$ cat src/rtl/ttl_decoder_scan_arbiter.sv
// Round-robin arbiter sharing one 74238-style 3-to-8 decoder among
// WIDTH_OUT requesters. The decoder select and enables come straight from
// flops. There is one dead cycle between grants, and an optional hold
// timeout revokes a grant that is held too long.
module ttl_decoder_scan_arbiter #(
    parameter int unsigned WIDTH_OUT  = 8,
    parameter int unsigned WIDTH_IN   = $clog2(WIDTH_OUT),
    parameter int unsigned MAX_HOLD   = 16,
    parameter int unsigned DELAY_RISE = 0,
    parameter int unsigned DELAY_FALL = 0
) (
    input  logic                 Clk,
    input  logic                 Reset,
    input  logic [WIDTH_OUT-1:0] Request,
    input  logic                 Release,
    output logic [WIDTH_IN-1:0]  A,
    output logic                 Enable1_bar,
    output logic                 Enable2_bar,
    output logic                 Enable3,
    output logic                 Busy,
    output logic                 Timeout
);

    // Hold counter runs 0 .. MAX_HOLD-1 during a grant.
    localparam int unsigned CNT_W     = (MAX_HOLD > 2) ? $clog2(MAX_HOLD) : 1;
    localparam int unsigned HOLD_LAST = (MAX_HOLD > 0) ? (MAX_HOLD - 1) : 0;
    localparam logic [CNT_W-1:0] HOLD_LAST_C = CNT_W'(HOLD_LAST);
    localparam bit HOLD_EN = (MAX_HOLD != 0);
    localparam logic [WIDTH_IN-1:0] LAST_RESET = WIDTH_IN'(WIDTH_OUT - 1);

    // Output delays belong to the board-level timing model. In synthesized
    // logic the registered outputs carry no extra delay.
    if ((DELAY_RISE != 0) || (DELAY_FALL != 0)) begin : g_delay_model_only
    end

    typedef enum logic [1:0] {
        ST_IDLE  = 2'd0,
        ST_GRANT = 2'd1,
        ST_GAP   = 2'd2
    } state_t;

    state_t               state_q, state_d;
    logic [WIDTH_IN-1:0]  a_q, a_d;
    logic [WIDTH_IN-1:0]  last_q, last_d;
    logic [CNT_W-1:0]     cnt_q, cnt_d;
    logic                 busy_q, busy_d;
    logic                 en1_bar_q, en1_bar_d;
    logic                 en2_bar_q, en2_bar_d;
    logic                 en3_q, en3_d;
    logic                 timeout_q, timeout_d;

    logic                 pick_valid;
    logic [WIDTH_IN-1:0]  pick_idx;
    logic [WIDTH_IN-1:0]  cand;
    logic                 rel_exit;
    logic                 hold_exit;

    // Round-robin pick: first requester after last_q, wrapping at WIDTH_OUT.
    always_comb begin
        pick_valid = 1'b0;
        pick_idx   = '0;
        cand       = '0;
        for (int unsigned k = 1; k <= WIDTH_OUT; k++) begin
            cand = WIDTH_IN'((32'(last_q) + k) % WIDTH_OUT);
            if (!pick_valid && Request[cand]) begin
                pick_valid = 1'b1;
                pick_idx   = cand;
            end
        end
    end

    // Next-state and next-output logic for the IDLE/GRANT/GAP controller.
    always_comb begin
        state_d   = state_q;
        a_d       = a_q;
        last_d    = last_q;
        cnt_d     = cnt_q;
        busy_d    = busy_q;
        en1_bar_d = en1_bar_q;
        en2_bar_d = en2_bar_q;
        en3_d     = en3_q;
        timeout_d = 1'b0;
        rel_exit  = 1'b0;
        hold_exit = 1'b0;
        case (state_q)
            ST_IDLE, ST_GAP: begin
                if (pick_valid) begin
                    state_d   = ST_GRANT;
                    a_d       = pick_idx;
                    cnt_d     = '0;
                    busy_d    = 1'b1;
                    en1_bar_d = 1'b0;
                    en2_bar_d = 1'b0;
                    en3_d     = 1'b1;
                end else begin
                    state_d = ST_IDLE;
                end
            end
            ST_GRANT: begin
                rel_exit  = Release || !Request[a_q];
                hold_exit = HOLD_EN && (cnt_q == HOLD_LAST_C);
                if (rel_exit || hold_exit) begin
                    state_d   = ST_GAP;
                    last_d    = a_q;
                    busy_d    = 1'b0;
                    en1_bar_d = 1'b1;
                    en2_bar_d = 1'b1;
                    en3_d     = 1'b0;
                    // A revocation counts as a timeout only if the grantee
                    // was not already giving up the grant on this edge.
                    timeout_d = hold_exit && !rel_exit;
                end else begin
                    cnt_d = cnt_q + CNT_W'(1);
                end
            end
            default: begin
                state_d = ST_IDLE;
            end
        endcase
    end

    // State and output registers with synchronous reset.
    always_ff @(posedge Clk) begin
        if (Reset) begin
            state_q   <= ST_IDLE;
            a_q       <= '0;
            last_q    <= LAST_RESET;
            cnt_q     <= '0;
            busy_q    <= 1'b0;
            en1_bar_q <= 1'b1;
            en2_bar_q <= 1'b1;
            en3_q     <= 1'b0;
            timeout_q <= 1'b0;
        end else begin
            state_q   <= state_d;
            a_q       <= a_d;
            last_q    <= last_d;
            cnt_q     <= cnt_d;
            busy_q    <= busy_d;
            en1_bar_q <= en1_bar_d;
            en2_bar_q <= en2_bar_d;
            en3_q     <= en3_d;
            timeout_q <= timeout_d;
        end
    end

    assign A           = a_q;
    assign Enable1_bar = en1_bar_q;
    assign Enable2_bar = en2_bar_q;
    assign Enable3     = en3_q;
    assign Busy        = busy_q;
    assign Timeout     = timeout_q;

endmodule

$ cat config.mk
export PLATFORM = asap7
export DESIGN_NAME = ttl_decoder_scan_arbiter
export DESIGN_NICKNAME = d
export VERILOG_FILES = /design/src/rtl/ttl_decoder_scan_arbiter.sv
export SDC_FILE = /design/constraint.sdc
export NUM_CORES = 1
export LEC_CHECK = 0
export BUFFER_PORTS_ARGS = -buffer_cell BUFx2_ASAP7_75t_R
export CORE_UTILIZATION = 44
export CORNER = TC
export CTS_CLUSTER_DIAMETER = 8
export DETAILED_ROUTE_END_ITERATION = 7
export PLACE_DENSITY = 0.64
export SYNTH_ARGS = -nofsm -noshare
export SYNTH_HDL_FRONTEND = slang
export SYNTH_SLANG_ARGS = --single-unit
export TNS_END_PERCENT = 1
$ cat constraint.sdc
# times in ps, capacitances in fF
create_clock -name Clk -period 390 [get_ports Clk]
set_input_delay 39 -clock Clk [delete_from_list [all_inputs] [get_ports Clk]]
set_output_delay 39 -clock Clk [all_outputs]
set_load 3 [all_outputs]
### Word-level counts from Yosys, hierarchy flattened

Index checks and enable logic that the tools add are counted.

* register bits: 15
* input bits: 11
* output and inout bits: 8
* word-level logic and storage cells: 106

* add/sub/neg operators: 9
* $lt $le $gt $ge: 9
* equal/unequal tests: 6
* multiplexer cells: 46
* bitwise logic cells: 2
* reduce and logical (&&, ||, !) cells: 27

Operators by type and width (number)
* 3-bit by 4-bit < comparator with 1-bit output, second input constant: 9
* 1-bit binary-select mux with 3-bit select: 9
* 3-bit two-way mux: 8
* 1-bit two-way mux: 22
* 3-bit adder, second input constant: 4
* 1-bit zero test: 9
* 1-bit logical AND: 8
* 4-bit two-way mux: 2
* 4-bit one-hot mux with 2 select lines: 1
* 3-bit by 1-bit adder with 3-bit output, second input constant: 2
* 3-bit by 2-bit adder with 3-bit output, second input constant: 2
* 2-bit inequality test, second input constant: 3
* 3-bit AND reduction: 2
* 4-bit by 1-bit adder with 4-bit output, second input constant: 1
* 4-bit equality test, second input constant: 1
* 1-bit one-hot mux with 2 select lines: 2
* 2-bit one-hot mux with 2 select lines: 1
* 2-bit AND reduction: 2
* 3-bit OR reduction: 1
* 2-bit by 1-bit equality test with 1-bit output, second input constant: 1
* 2-bit equality test, second input constant: 1
* 2-bit zero test: 1
* 1-bit logical OR: 2
* 2-bit two-way mux: 1
* 3 further kinds: 4

### Longest topological paths before layout

Gate-level depths: netlist of the first run.

* depth after elaboration: 27
* mapped depth: 12

### Least setup slack after synthesis of the first run

OpenSTA, ideal clock, no wires.

* path type: reg-to-reg
* start: reg last_q[0]
* end: reg a_q[1] (netlist: A[1])
* setup time: 6.8 ps
* data arrival time: 357.7 ps
* data required time: 383.2 ps
* setup slack: 25.5 ps
* stages on the path, launching flop included: 11
* period minus slack after synthesis: 364.5 ps
* cell sequence: DFFHQNx1 > INVx1 > BUFx3 > OA211x2 > AOI21x1 > AOI21x1 > AND4x1 > AO32x1 > OR3x1 > OA211x2 > OA211x2

* cells in the longest elaborated chain, start to end: 26
* elaborated cells on any way between the ends: 55

RTL lines
* start, declared: RTL line 44 `logic [WIDTH_IN-1:0] last_q, last_d;`
* start signal, assigned: RTL line 137 `last_q <= last_d;`
* 3-bit by 1-bit adder with 3-bit output: RTL line 64 `cand = WIDTH_IN'((32'(last_q) + k) % WIDTH_OUT);`
* 1-bit binary-select mux with 3-bit select: RTL line 65 `if (!pick_valid && Request[cand]) begin`
* 1-bit two-way mux (not written as such): RTL line 65
* 1-bit two-way mux: RTL line 65
* 1-bit zero test: RTL line 65
* 1-bit logical AND: RTL line 65
* 1-bit two-way mux: RTL line 65
* 1-bit zero test: RTL line 65
* (+10 left out)
* 1-bit two-way mux: RTL line 65
* 1-bit zero test: RTL line 65
* 1-bit logical AND: RTL line 65
* 1-bit two-way mux: RTL line 65
* 1-bit zero test: RTL line 65
* 1-bit logical AND: RTL line 65
* 1-bit two-way mux: RTL line 65
* 2-bit AND reduction (no line)
* end signal, assigned: RTL line 126 `a_q <= '0;`
* end signal, assigned: RTL line 136 `a_q <= a_d;`
* end, declared: RTL line 43 `logic [WIDTH_IN-1:0] a_q, a_d;`

Parallel ways exist; a longest one is shown, timed or not. The select of a mux whose other input is x is not followed.
A chain may end at the register's enable or synchronous reset.

### Worst setup path in the final report of the first run

Ends and elaborated chain as after synthesis.

==> impl_metrics.tcl, run 1 <==
set metrics [dict create \
    status "finished, final reports clean" \
    wirelength_um 406 \
    fin_crit_ps 386 \
    track_usage_pct 6.43 \
    fin_crit_sh_pct 99.1 \
    crit_required_ps 432 \
    hpwl_um 339 \
    hold_viol 0 \
    ant_nets 0 \
    worstReg2RegEnd "A[1]$_SDFFE_PP0P_" \
    grt_first_pass_wirelength_um 664 \
    drive_above_1_share_pct 39.2 \
    fin_tns_setup_ps 0 \
    ir_drop_mv 2.43 \
    min_delay_path_depth 2 \
    final_util_pct 52.8 \
    ys_ff_latch 15 \
    netlist_area_sq_um 20.8 \
    cts_buffer_depth 2 \
    post_synth.cell_area_avg_sq_um 0.110 \
    wire_per_inst_um 1.55 \
    cts_buffers 3 \
    finalNetCount 224 \
    cp_max_fo 6 \
    mostFrequentLayoutCell "INVx1" \
    seq_area_sq_um 4.37 \
    crit_path_end_kind "register" \
    clk_latency_ps 43 \
    synth_cell_types 31 \
    first_pass_iters 4 \
    fmax_mhz 2590 \
    setup_viol 0 \
    hp-class "input pin to register" \
    antennaDiodeCount 0 \
    fin_skew_ps 2.87 \
    htree_levels 1 \
    dp_slack_ps 1.66 \
    drtIter0Drc 64 \
    clk_pin_slew_worst_paths_ps 26 \
    synth_seq_area_share_pct 21.1 \
    initial_core_util_pct 45.2 \
    gr-total-overflow 0 \
    clk_root_buffer_cell "BUFx2" \
    layout_common_cells "INVx1 (27), BUFx2 (22), NAND2x1 (20), OA211x2 (19)" \
    min_from "Reset" \
    worstPathArrival_ps 428 \
    dieArea_sq_um 78.7 \
    worst_slack_ps 3.53 \
    ys.warnings.count 1 \
    pwr-share-seq_pct 19.7 \
    reg2reg_from "last_q[0]$_SDFFE_PP1P_" \
    coreArea_sq_um 45.9 \
    internal_power_mw 0.208 \
    leakagePower_nw 20.0 \
    remaining_drc_errors 0 \
    swShare_pct 44.5 \
    rows 25 \
    critical_path_class "register to register" \
    multi_input_area_sq_um 14.2 \
    syn_inst 188 \
    cts_tree "done" \
    rsz0062_at_grt "true" \
    grt_max_degree 28 \
    first_global_vias 1618 \
    hold_end "cnt_q[3]$_SDFFE_PP0P_" \
    critPathLaunchType "register" \
    rrSetupSlack_ps 4 \
    cts_sinks 15 \
    port_buffers 18 \
    relSlewSlack_pct 75.5 \
    cts_hold_buf 0 \
    worst_pin_slew_ps 78.3 \
    die_y_um 8.87 \
    synth.net_count 199 \
    slew_viol_final 0 \
    final.fill_count 260 \
    r2r_cells 10 \
    vias_per_cell 6.61 \
    clkPwrFrac_pct 6.6 \
    switching_power_mw 0.166 \
    globalplace.congestion 0.505 \
    comb_power_share_pct 73.7 \
    cap_violations 0 \
    die_w_um 8.87 \
    num_vias 1733 \
    area_growth_pct 16.9 \
    power.density_nw_per_um2 15400 \
    io-pin-count 19 \
    synthFlopType "DFFHQNx1" \
    async_reset_ff_share_pct 0 \
]
## power groups by stage
stage	Sequential (mW)	Combinational (mW)	Clock (mW)
after detailed placement	0.0755	0.259	0
after global routing	0.0743	0.287	0.0261
after global placement	0.0754	0.256	0
after floorplan	0.0700	0.231	0
after CTS	0.0737	0.259	0.0247
final	0.0736	0.276	0.0247
## kinds of logic (layout without fill, tap and decap cells)
kind of cell           count (synthesis)  count (layout)  synth area share (%)
flip-flops                            15              15                  21.1
AND/OR/NAND/NOR                       65              65                  28.7
buffers and inverters                 40              64                  11.5
XOR/XNOR                               5               5                  3.86
AO/OA/AOI/OAI                         63              63                  34.9
## registers in the layout (all words and copies together), names as in the netlist
signal       flops
A                3
Enable2_bar      1
Enable3          1
Timeout          1
cnt_q            4
last_q           3
state_q          2
## layout make-up
cell class / instances / area share (%)
timing repair buffer: 31 / 10.9
tap: 50 / 6.01
multi-input combinational: 133 / 58.5
inverter: 29 / 5.35
clock buffer: 4 / 1.20
sequential: 15 / 18.0
## cell usage after synthesis, types with 4 or more instances
master / number / area share, %
INVx1: 28 / 5.9
NAND2x1: 20 / 8.4
OA211x2: 19 / 11
AO21x1: 16 / 6.7
DFFHQNx1: 15 / 21
OR3x1: 15 / 6.3
OA21x2: 7 / 3.4
AOI21x1: 6 / 3.4
BUFx2: 6 / 2.1
OR2x2: 6 / 2.5
AND2x2: 5 / 2.1
AND4x1: 5 / 2.5
NOR2x1: 5 / 2.1
XNOR2x2: 4 / 3.1
## how the worst max path moves through the flow
stage | from | endpoint | slack, ps | depth (start not counted)
finish | last_q[0]$_SDFFE_PP1P_ | A[1]$_SDFFE_PP0P_ | 4 | 10
global route | last_q[1]$_SDFFE_PP1P_ | A[1]$_SDFFE_PP0P_ | -5 | 10
CTS | last_q[0]$_SDFFE_PP1P_ | A[1]$_SDFFE_PP0P_ | 2 | 10
detailed placement | last_q[0]$_SDFFE_PP1P_ | A[1]$_SDFFE_PP0P_ | 2 | 9
global placement | last_q[0]$_SDFFE_PP1P_ | A[1]$_SDFFE_PP0P_ | 6 | 9
floorplan | last_q[0]$_SDFFE_PP1P_ | A[1]$_SDFFE_PP0P_ | 26 | 10
## critical path, cell delays in order, from the launching register on
cell and delay, ps:
DFFHQNx1 69, BUFx6f 29, NAND2x1 19, XNOR2x2 41, OR3x1 40, OA21x2 24
AND5x2 32, OR3x1 29, OA211x2 37, AO221x1 32, OA211x2 32
## per-stage QoR
stage | std cells | total power [mW] | cell area [sq um] | hold slack [ps]
after floorplan | 188 | 0.301 | 20.8 | 50.4
after global placement | 255 | 0.331 | 23.4 | 59.0
after detailed placement | 255 | 0.334 | 23.4 | 60.5
after CTS | 259 | 0.358 | 23.7 | 23.3
after global routing | 262 | 0.388 | 24.3 | 23.4
final | 262 | 0.374 | 24.3 | 24.7
## layer usage
layer | routed length, um | global-route usage [%]
M2 | 162 | 14.7
M3 | 197 | 12.8
M4 | 35 | 2.11
M5 | 11 | 1.44
M6 | 0 | 0
M7 | 0 | 0
## timing repair
action | CTS | global route
setup buffers | 0 | 3
pin swaps | 0 | 3
endpoints found under the setup margin | 1 | 5
resized for setup | 1 | 4
No activity file was read; power rests on OpenSTA's default activity.
==> inputs of run 2 (changes only) <==
Settings changed: BUFFER_PORTS_ARGS -buffer_cell BUFx2_ASAP7_75t_R to not set, CORE_UTILIZATION 44 to 55, DONT_BUFFER_PORTS set to 1, PLACE_DENSITY 0.64 to 0.72.
==> impl_metrics.tcl, run 2 (same netlist as run 1, synthesis figures left out) <==
set metrics [dict create \
    status "finished, final reports clean" \
    crit_top_cell "OA211x2" \
    rrSetupSlack_ps 4 \
    holdWs_ps 3.14 \
    dieArea_sq_um 66.3 \
    dp_slack_ps 3.46 \
    m3_length_um 206 \
    layout_common_cells "INVx1 (28), NAND2x1 (20), OA211x2 (19)" \
    seq_area_sq_um 4.39 \
    worstReg2RegEnd "A[1]$_SDFFE_PP0P_" \
    slew_viol_final 0 \
    max_stage_delay_ps 68 \
    rows 22 \
    fin_skew_ps 5.36 \
    remaining_drc_errors 0 \
    finalNetCount 212 \
    antennaDiodeCount 0 \
    clkPwrFrac_pct 8.6 \
    clk_latency_ps 44 \
    globalplace.congestion 0.519 \
    reg2reg_from "last_q[1]$_SDFFE_PP1P_" \
    critPathLaunchType "register" \
    grt_first_pass_wirelength_um 662 \
    clk_root_buffer_cell "BUFx2" \
    leakagePower_nw 19.2 \
    grt_max_degree 13 \
    r2r_cells 11 \
    io-pin-count 19 \
    first_global_vias 1508 \
    drive_above_1_share_pct 35.5 \
    cap_violations 0 \
    hp-class "input pin to register" \
    min_delay_path_depth 2 \
    fin_tns_setup_ps 0 \
    mostFrequentLayoutCell "INVx1" \
    cts_tree "done" \
    hold_end "A[0]$_SDFFE_PP0P_" \
    fin_crit_ps 386 \
    multi_input_area_sq_um 14.2 \
    critical_path_class "register to register" \
    worst_slack_ps 4.27 \
    fin_crit_sh_pct 98.9 \
    m2_length_um 155 \
    final_util_pct 64.2 \
    path_cells "BUFx6f -> NAND2x1 -> XNOR2x2 -> OR3x1 -> BUFx3 -> OAI21x1 -> AND5x1 -> OA211x2 -> OA21x2 -> AO221x1 -> OA211x2" \
    wire_per_inst_um 1.73 \
    port_buffers 0 \
    ir_drop_mv 3.88 \
    path_buf_inv 2 \
    num_vias 1758 \
    power.density_nw_per_um2 16400 \
    regMostFlops "cnt_q" \
    wirelength_um 421 \
    cts_buffer_depth 2 \
    pwr-share-seq_pct 19.8 \
    path_delay_family "compound AO/OA/AOI/OAI gates" \
    largest_register_ffs 4 \
    cts_buffers 3 \
    initial_core_util_pct 57.3 \
    dr_wl_m4_um 51 \
    switching_power_mw 0.168 \
    first_pass_iters 4 \
    worstPathArrival_ps 416 \
    crit_path_end_kind "register" \
    setup_viol 0 \
    fmax_mhz 2590 \
    crit_slowest_cell "DFFHQNx1" \
    swShare_pct 43.9 \
    final.fill_count 196 \
    cts_sinks 15 \
    worst_pin_slew_ps 86.5 \
    hold_viol 0 \
    min_from "Reset" \
    drtIter0Drc 18 \
    finalPower_mw 0.382 \
    htree_levels 1 \
    coreArea_sq_um 36.2 \
    vias_per_cell 7.20 \
    die_w_um 8.14 \
    area_growth_pct 12.1 \
    ant_nets 0 \
    clk_pin_slew_worst_paths_ps 29 \
    hpwl_um 335 \
    crit_required_ps 420 \
    comb_power_share_pct 71.6 \
    cp_max_fo 6 \
    internal_power_mw 0.214 \
    track_usage_pct 7.58 \
    gr-total-overflow 0 \
    die_y_um 8.14 \
    relSlewSlack_pct 73.0 \
]
==> run 2: timing repair <==
action	4_1_cts	5_1_grt
resized for setup	0	5
hold buffers	1	0
setup buffers	1	5
cloned	1	1
endpoints found under the hold margin	8	0
pin swaps	0	8
endpoints found under the setup margin	1	4
==> run 2: area by class of cell <==
type / instances / area share, %
Clock buffer: 4 / 1.82
Tap cell: 44 / 5.51
Sequential cell: 15 / 18.8
Timing Repair Buffer: 19 / 7.39
Multi-Input combinational cell: 133 / 60.9
Inverter: 29 / 5.51
==> run 2: per-stage QoR <==
step,area (sq um),std cells
finish,23.3,244
floorplan,20.8,188
global route,23.3,244
detailed placement,21.9,231
CTS,22.5,238
global placement,21.9,231
==> run 2: worst reg2reg max path, delay by kind of cell, from the launching register on <==
kind,cells,stage delay (ps)
flip-flops,1,68
AND/OR/NAND/NOR,3,100
XOR/XNOR,1,43
buffers and inverters,2,52
AO/OA/AOI/OAI,5,109
==> run 2: worst max-delay path by stage <==
stage / cells past startpoint / slack (ps) / from / endpoint
2_1_floorplan: 10 / 26 / last_q[0]$_SDFFE_PP1P_ / A[1]$_SDFFE_PP0P_
3_3_place_gp: 10 / 10 / last_q[1]$_SDFFE_PP1P_ / A[1]$_SDFFE_PP0P_
3_5_place_dp: 10 / 3 / last_q[1]$_SDFFE_PP1P_ / A[1]$_SDFFE_PP0P_
4_1_cts: 10 / 2 / last_q[1]$_SDFFE_PP1P_ / A[1]$_SDFFE_PP0P_
5_1_grt: 11 / -2 / last_q[1]$_SDFFE_PP1P_ / A[1]$_SDFFE_PP0P_
6_report: 11 / 4 / last_q[1]$_SDFFE_PP1P_ / A[1]$_SDFFE_PP0P_
==> run 2: power groups by stage <==
| stage | Sequential, mW | Combinational (mW) | Clock, mW |
|---|---|---|---|
| 2_1_floorplan | 0.0700 | 0.231 | 0 |
| 3_3_place_gp | 0.0767 | 0.245 | 0 |
| 3_5_place_dp | 0.0770 | 0.249 | 0 |
| 4_1_cts | 0.0752 | 0.252 | 0.0334 |
| 5_1_grt | 0.0765 | 0.283 | 0.0344 |
| 6_report | 0.0755 | 0.273 | 0.0330 |
==> run 2: layer usage <==
layer  share of wire (%)  up-vias  track usage [%]
M5                   1.9        0             1.30
M1                     -      690                -
M7                     0        -                0
M2                    37      922             17.5
M3                    49      132             15.3
M6                     0        0                0
M4                    12       14             2.72
==> inputs of run 3 (changes only) <==
Settings changed: PLACE_DENSITY 0.72 to not set, PLACE_DENSITY_LB_ADDON set to 0.15, SETUP_SLACK_MARGIN set to 2.0.
==> impl_metrics.tcl, run 3 (same netlist as run 1, synthesis figures left out) <==
set metrics [dict create \
    status "finished, final reports clean" \
    clk_pin_slew_worst_paths_ps 27 \
    holdWs_ps 2.85 \
    drtIter0Drc 23 \
    fin_crit_ps 385 \
    cts_sinks 15 \
    crit_required_ps 430 \
    cp_max_fo 4 \
    grt_max_degree 28 \
    rsz0062_at_grt "true" \
    crit_path_end_kind "register" \
    hpwl_um 333 \
    globalplace.congestion 0.495 \
    wirelength_um 418 \
    wire_per_inst_um 1.76 \
    finalPower_mw 0.361 \
    clk_root_buffer_cell "BUFx2" \
    final_area_sq_um 22.7 \
    slew_viol_final 0 \
    hold_viol 0 \
    worstPathArrival_ps 425 \
    clk_latency_ps 43 \
    cts_tree "done" \
    ir_drop_mv 3.62 \
    leakagePower_nw 18.5 \
    htree_levels 1 \
    largest_register_ffs 4 \
    drive_above_1_share_pct 34.0 \
    area_growth_pct 9.20 \
    cts_buffers 3 \
    critical_path_class "register to register" \
    finalNetCount 206 \
    rows 22 \
    num_vias 1754 \
    place_inst 232 \
    port_buffers 0 \
    cap_violations 0 \
    dieArea_sq_um 66.3 \
    gr-total-overflow 0 \
    remaining_drc_errors 0 \
    first_pass_iters 2 \
    fin_skew_ps 2.85 \
    track_usage_pct 7.82 \
    antennaDiodeCount 0 \
    coreArea_sq_um 36.2 \
    regMostFlops "cnt_q" \
    layout_common_cells "INVx1 (26), NAND2x1 (19), OA211x2 (19)" \
    critPathLaunchType "register" \
    setup_viol 0 \
    power.density_nw_per_um2 15900 \
    final_util_pct 62.6 \
    fmax_mhz 2600 \
    fin_tns_setup_ps 0 \
    worst_pin_slew_ps 79.9 \
    dpl-instance-area_sq_um 22.0 \
    die_w_um 8.14 \
    dp_slack_ps 8.68 \
    cts_buffer_depth 2 \
    first_global_vias 1546 \
    relSlewSlack_pct 75.0 \
    mostFrequentLayoutCell "INVx1" \
    hp-class "input pin to register" \
    stdcell_count 238 \
    ant_nets 0 \
    io-pin-count 19 \
    initial_core_util_pct 57.3 \
    grt_first_pass_wirelength_um 688 \
    fin_crit_sh_pct 98.7 \
    die_y_um 8.14 \
    worst_slack_ps 5.21 \
    vias_per_cell 7.37 \
]
## run 3: area by class of cell
cell class                 count  area, sq um
fill                         201         13.6
sequential                    15         4.37
clock buffer                   4        0.292
timing repair buffer          13         1.28
multi-input combinational    133         14.1
inverter                      29         1.31
tap                           44         1.28
## run 3: power breakdown
group          leakage (nW)  switching [mW]  total, mW  internal (mW)
logic                  14.9           0.138      0.264          0.125
registers              3.34          0.0110     0.0724         0.0614
clock network         0.273          0.0144     0.0249         0.0104
## run 3: final timing paths
kind | start | endpoint | slack (ps) | depth (start not counted)
max reg2reg | last_q[0]$_SDFFE_PP1P_ | A[1]$_SDFFE_PP0P_ | 5 | 10
min | Reset | A[0]$_SDFFE_PP0P_ | 3 | 2
min reg2reg | Enable3$_SDFFE_PP0P_ | Enable3$_SDFFE_PP0P_ | 61 | 1
max | last_q[0]$_SDFFE_PP1P_ | A[1]$_SDFFE_PP0P_ | 5 | 10
## run 3: timing repair
item | CTS | global route
setup endpoints to repair | 0 | 4
gates resized for setup | 0 | 6
hold endpoints to repair | 7 | 0
hold buffers | 2 | 0
setup buffers | 0 | 0
## run 3: critical path: stages, from the launching register on
cell and delay, ps:
DFFHQNx1 69, BUFx3 31, NAND2x2 15, XNOR2x2 40
OR3x1 39, OA21x2 23, AND5x1 31, OR3x1 31
OA211x2 38, AO221x1 32, OA211x2 31
## run 3: per-layer routing
| layer | wire [um] | GRT usage, % |
|---|---|---|
| M7 | 0 | 0 |
| M6 | 0 | 0 |
| M5 | 8 | 1.23 |
| M4 | 47 | 2.85 |
| M3 | 200 | 15.2 |
| M2 | 162 | 18.8 |
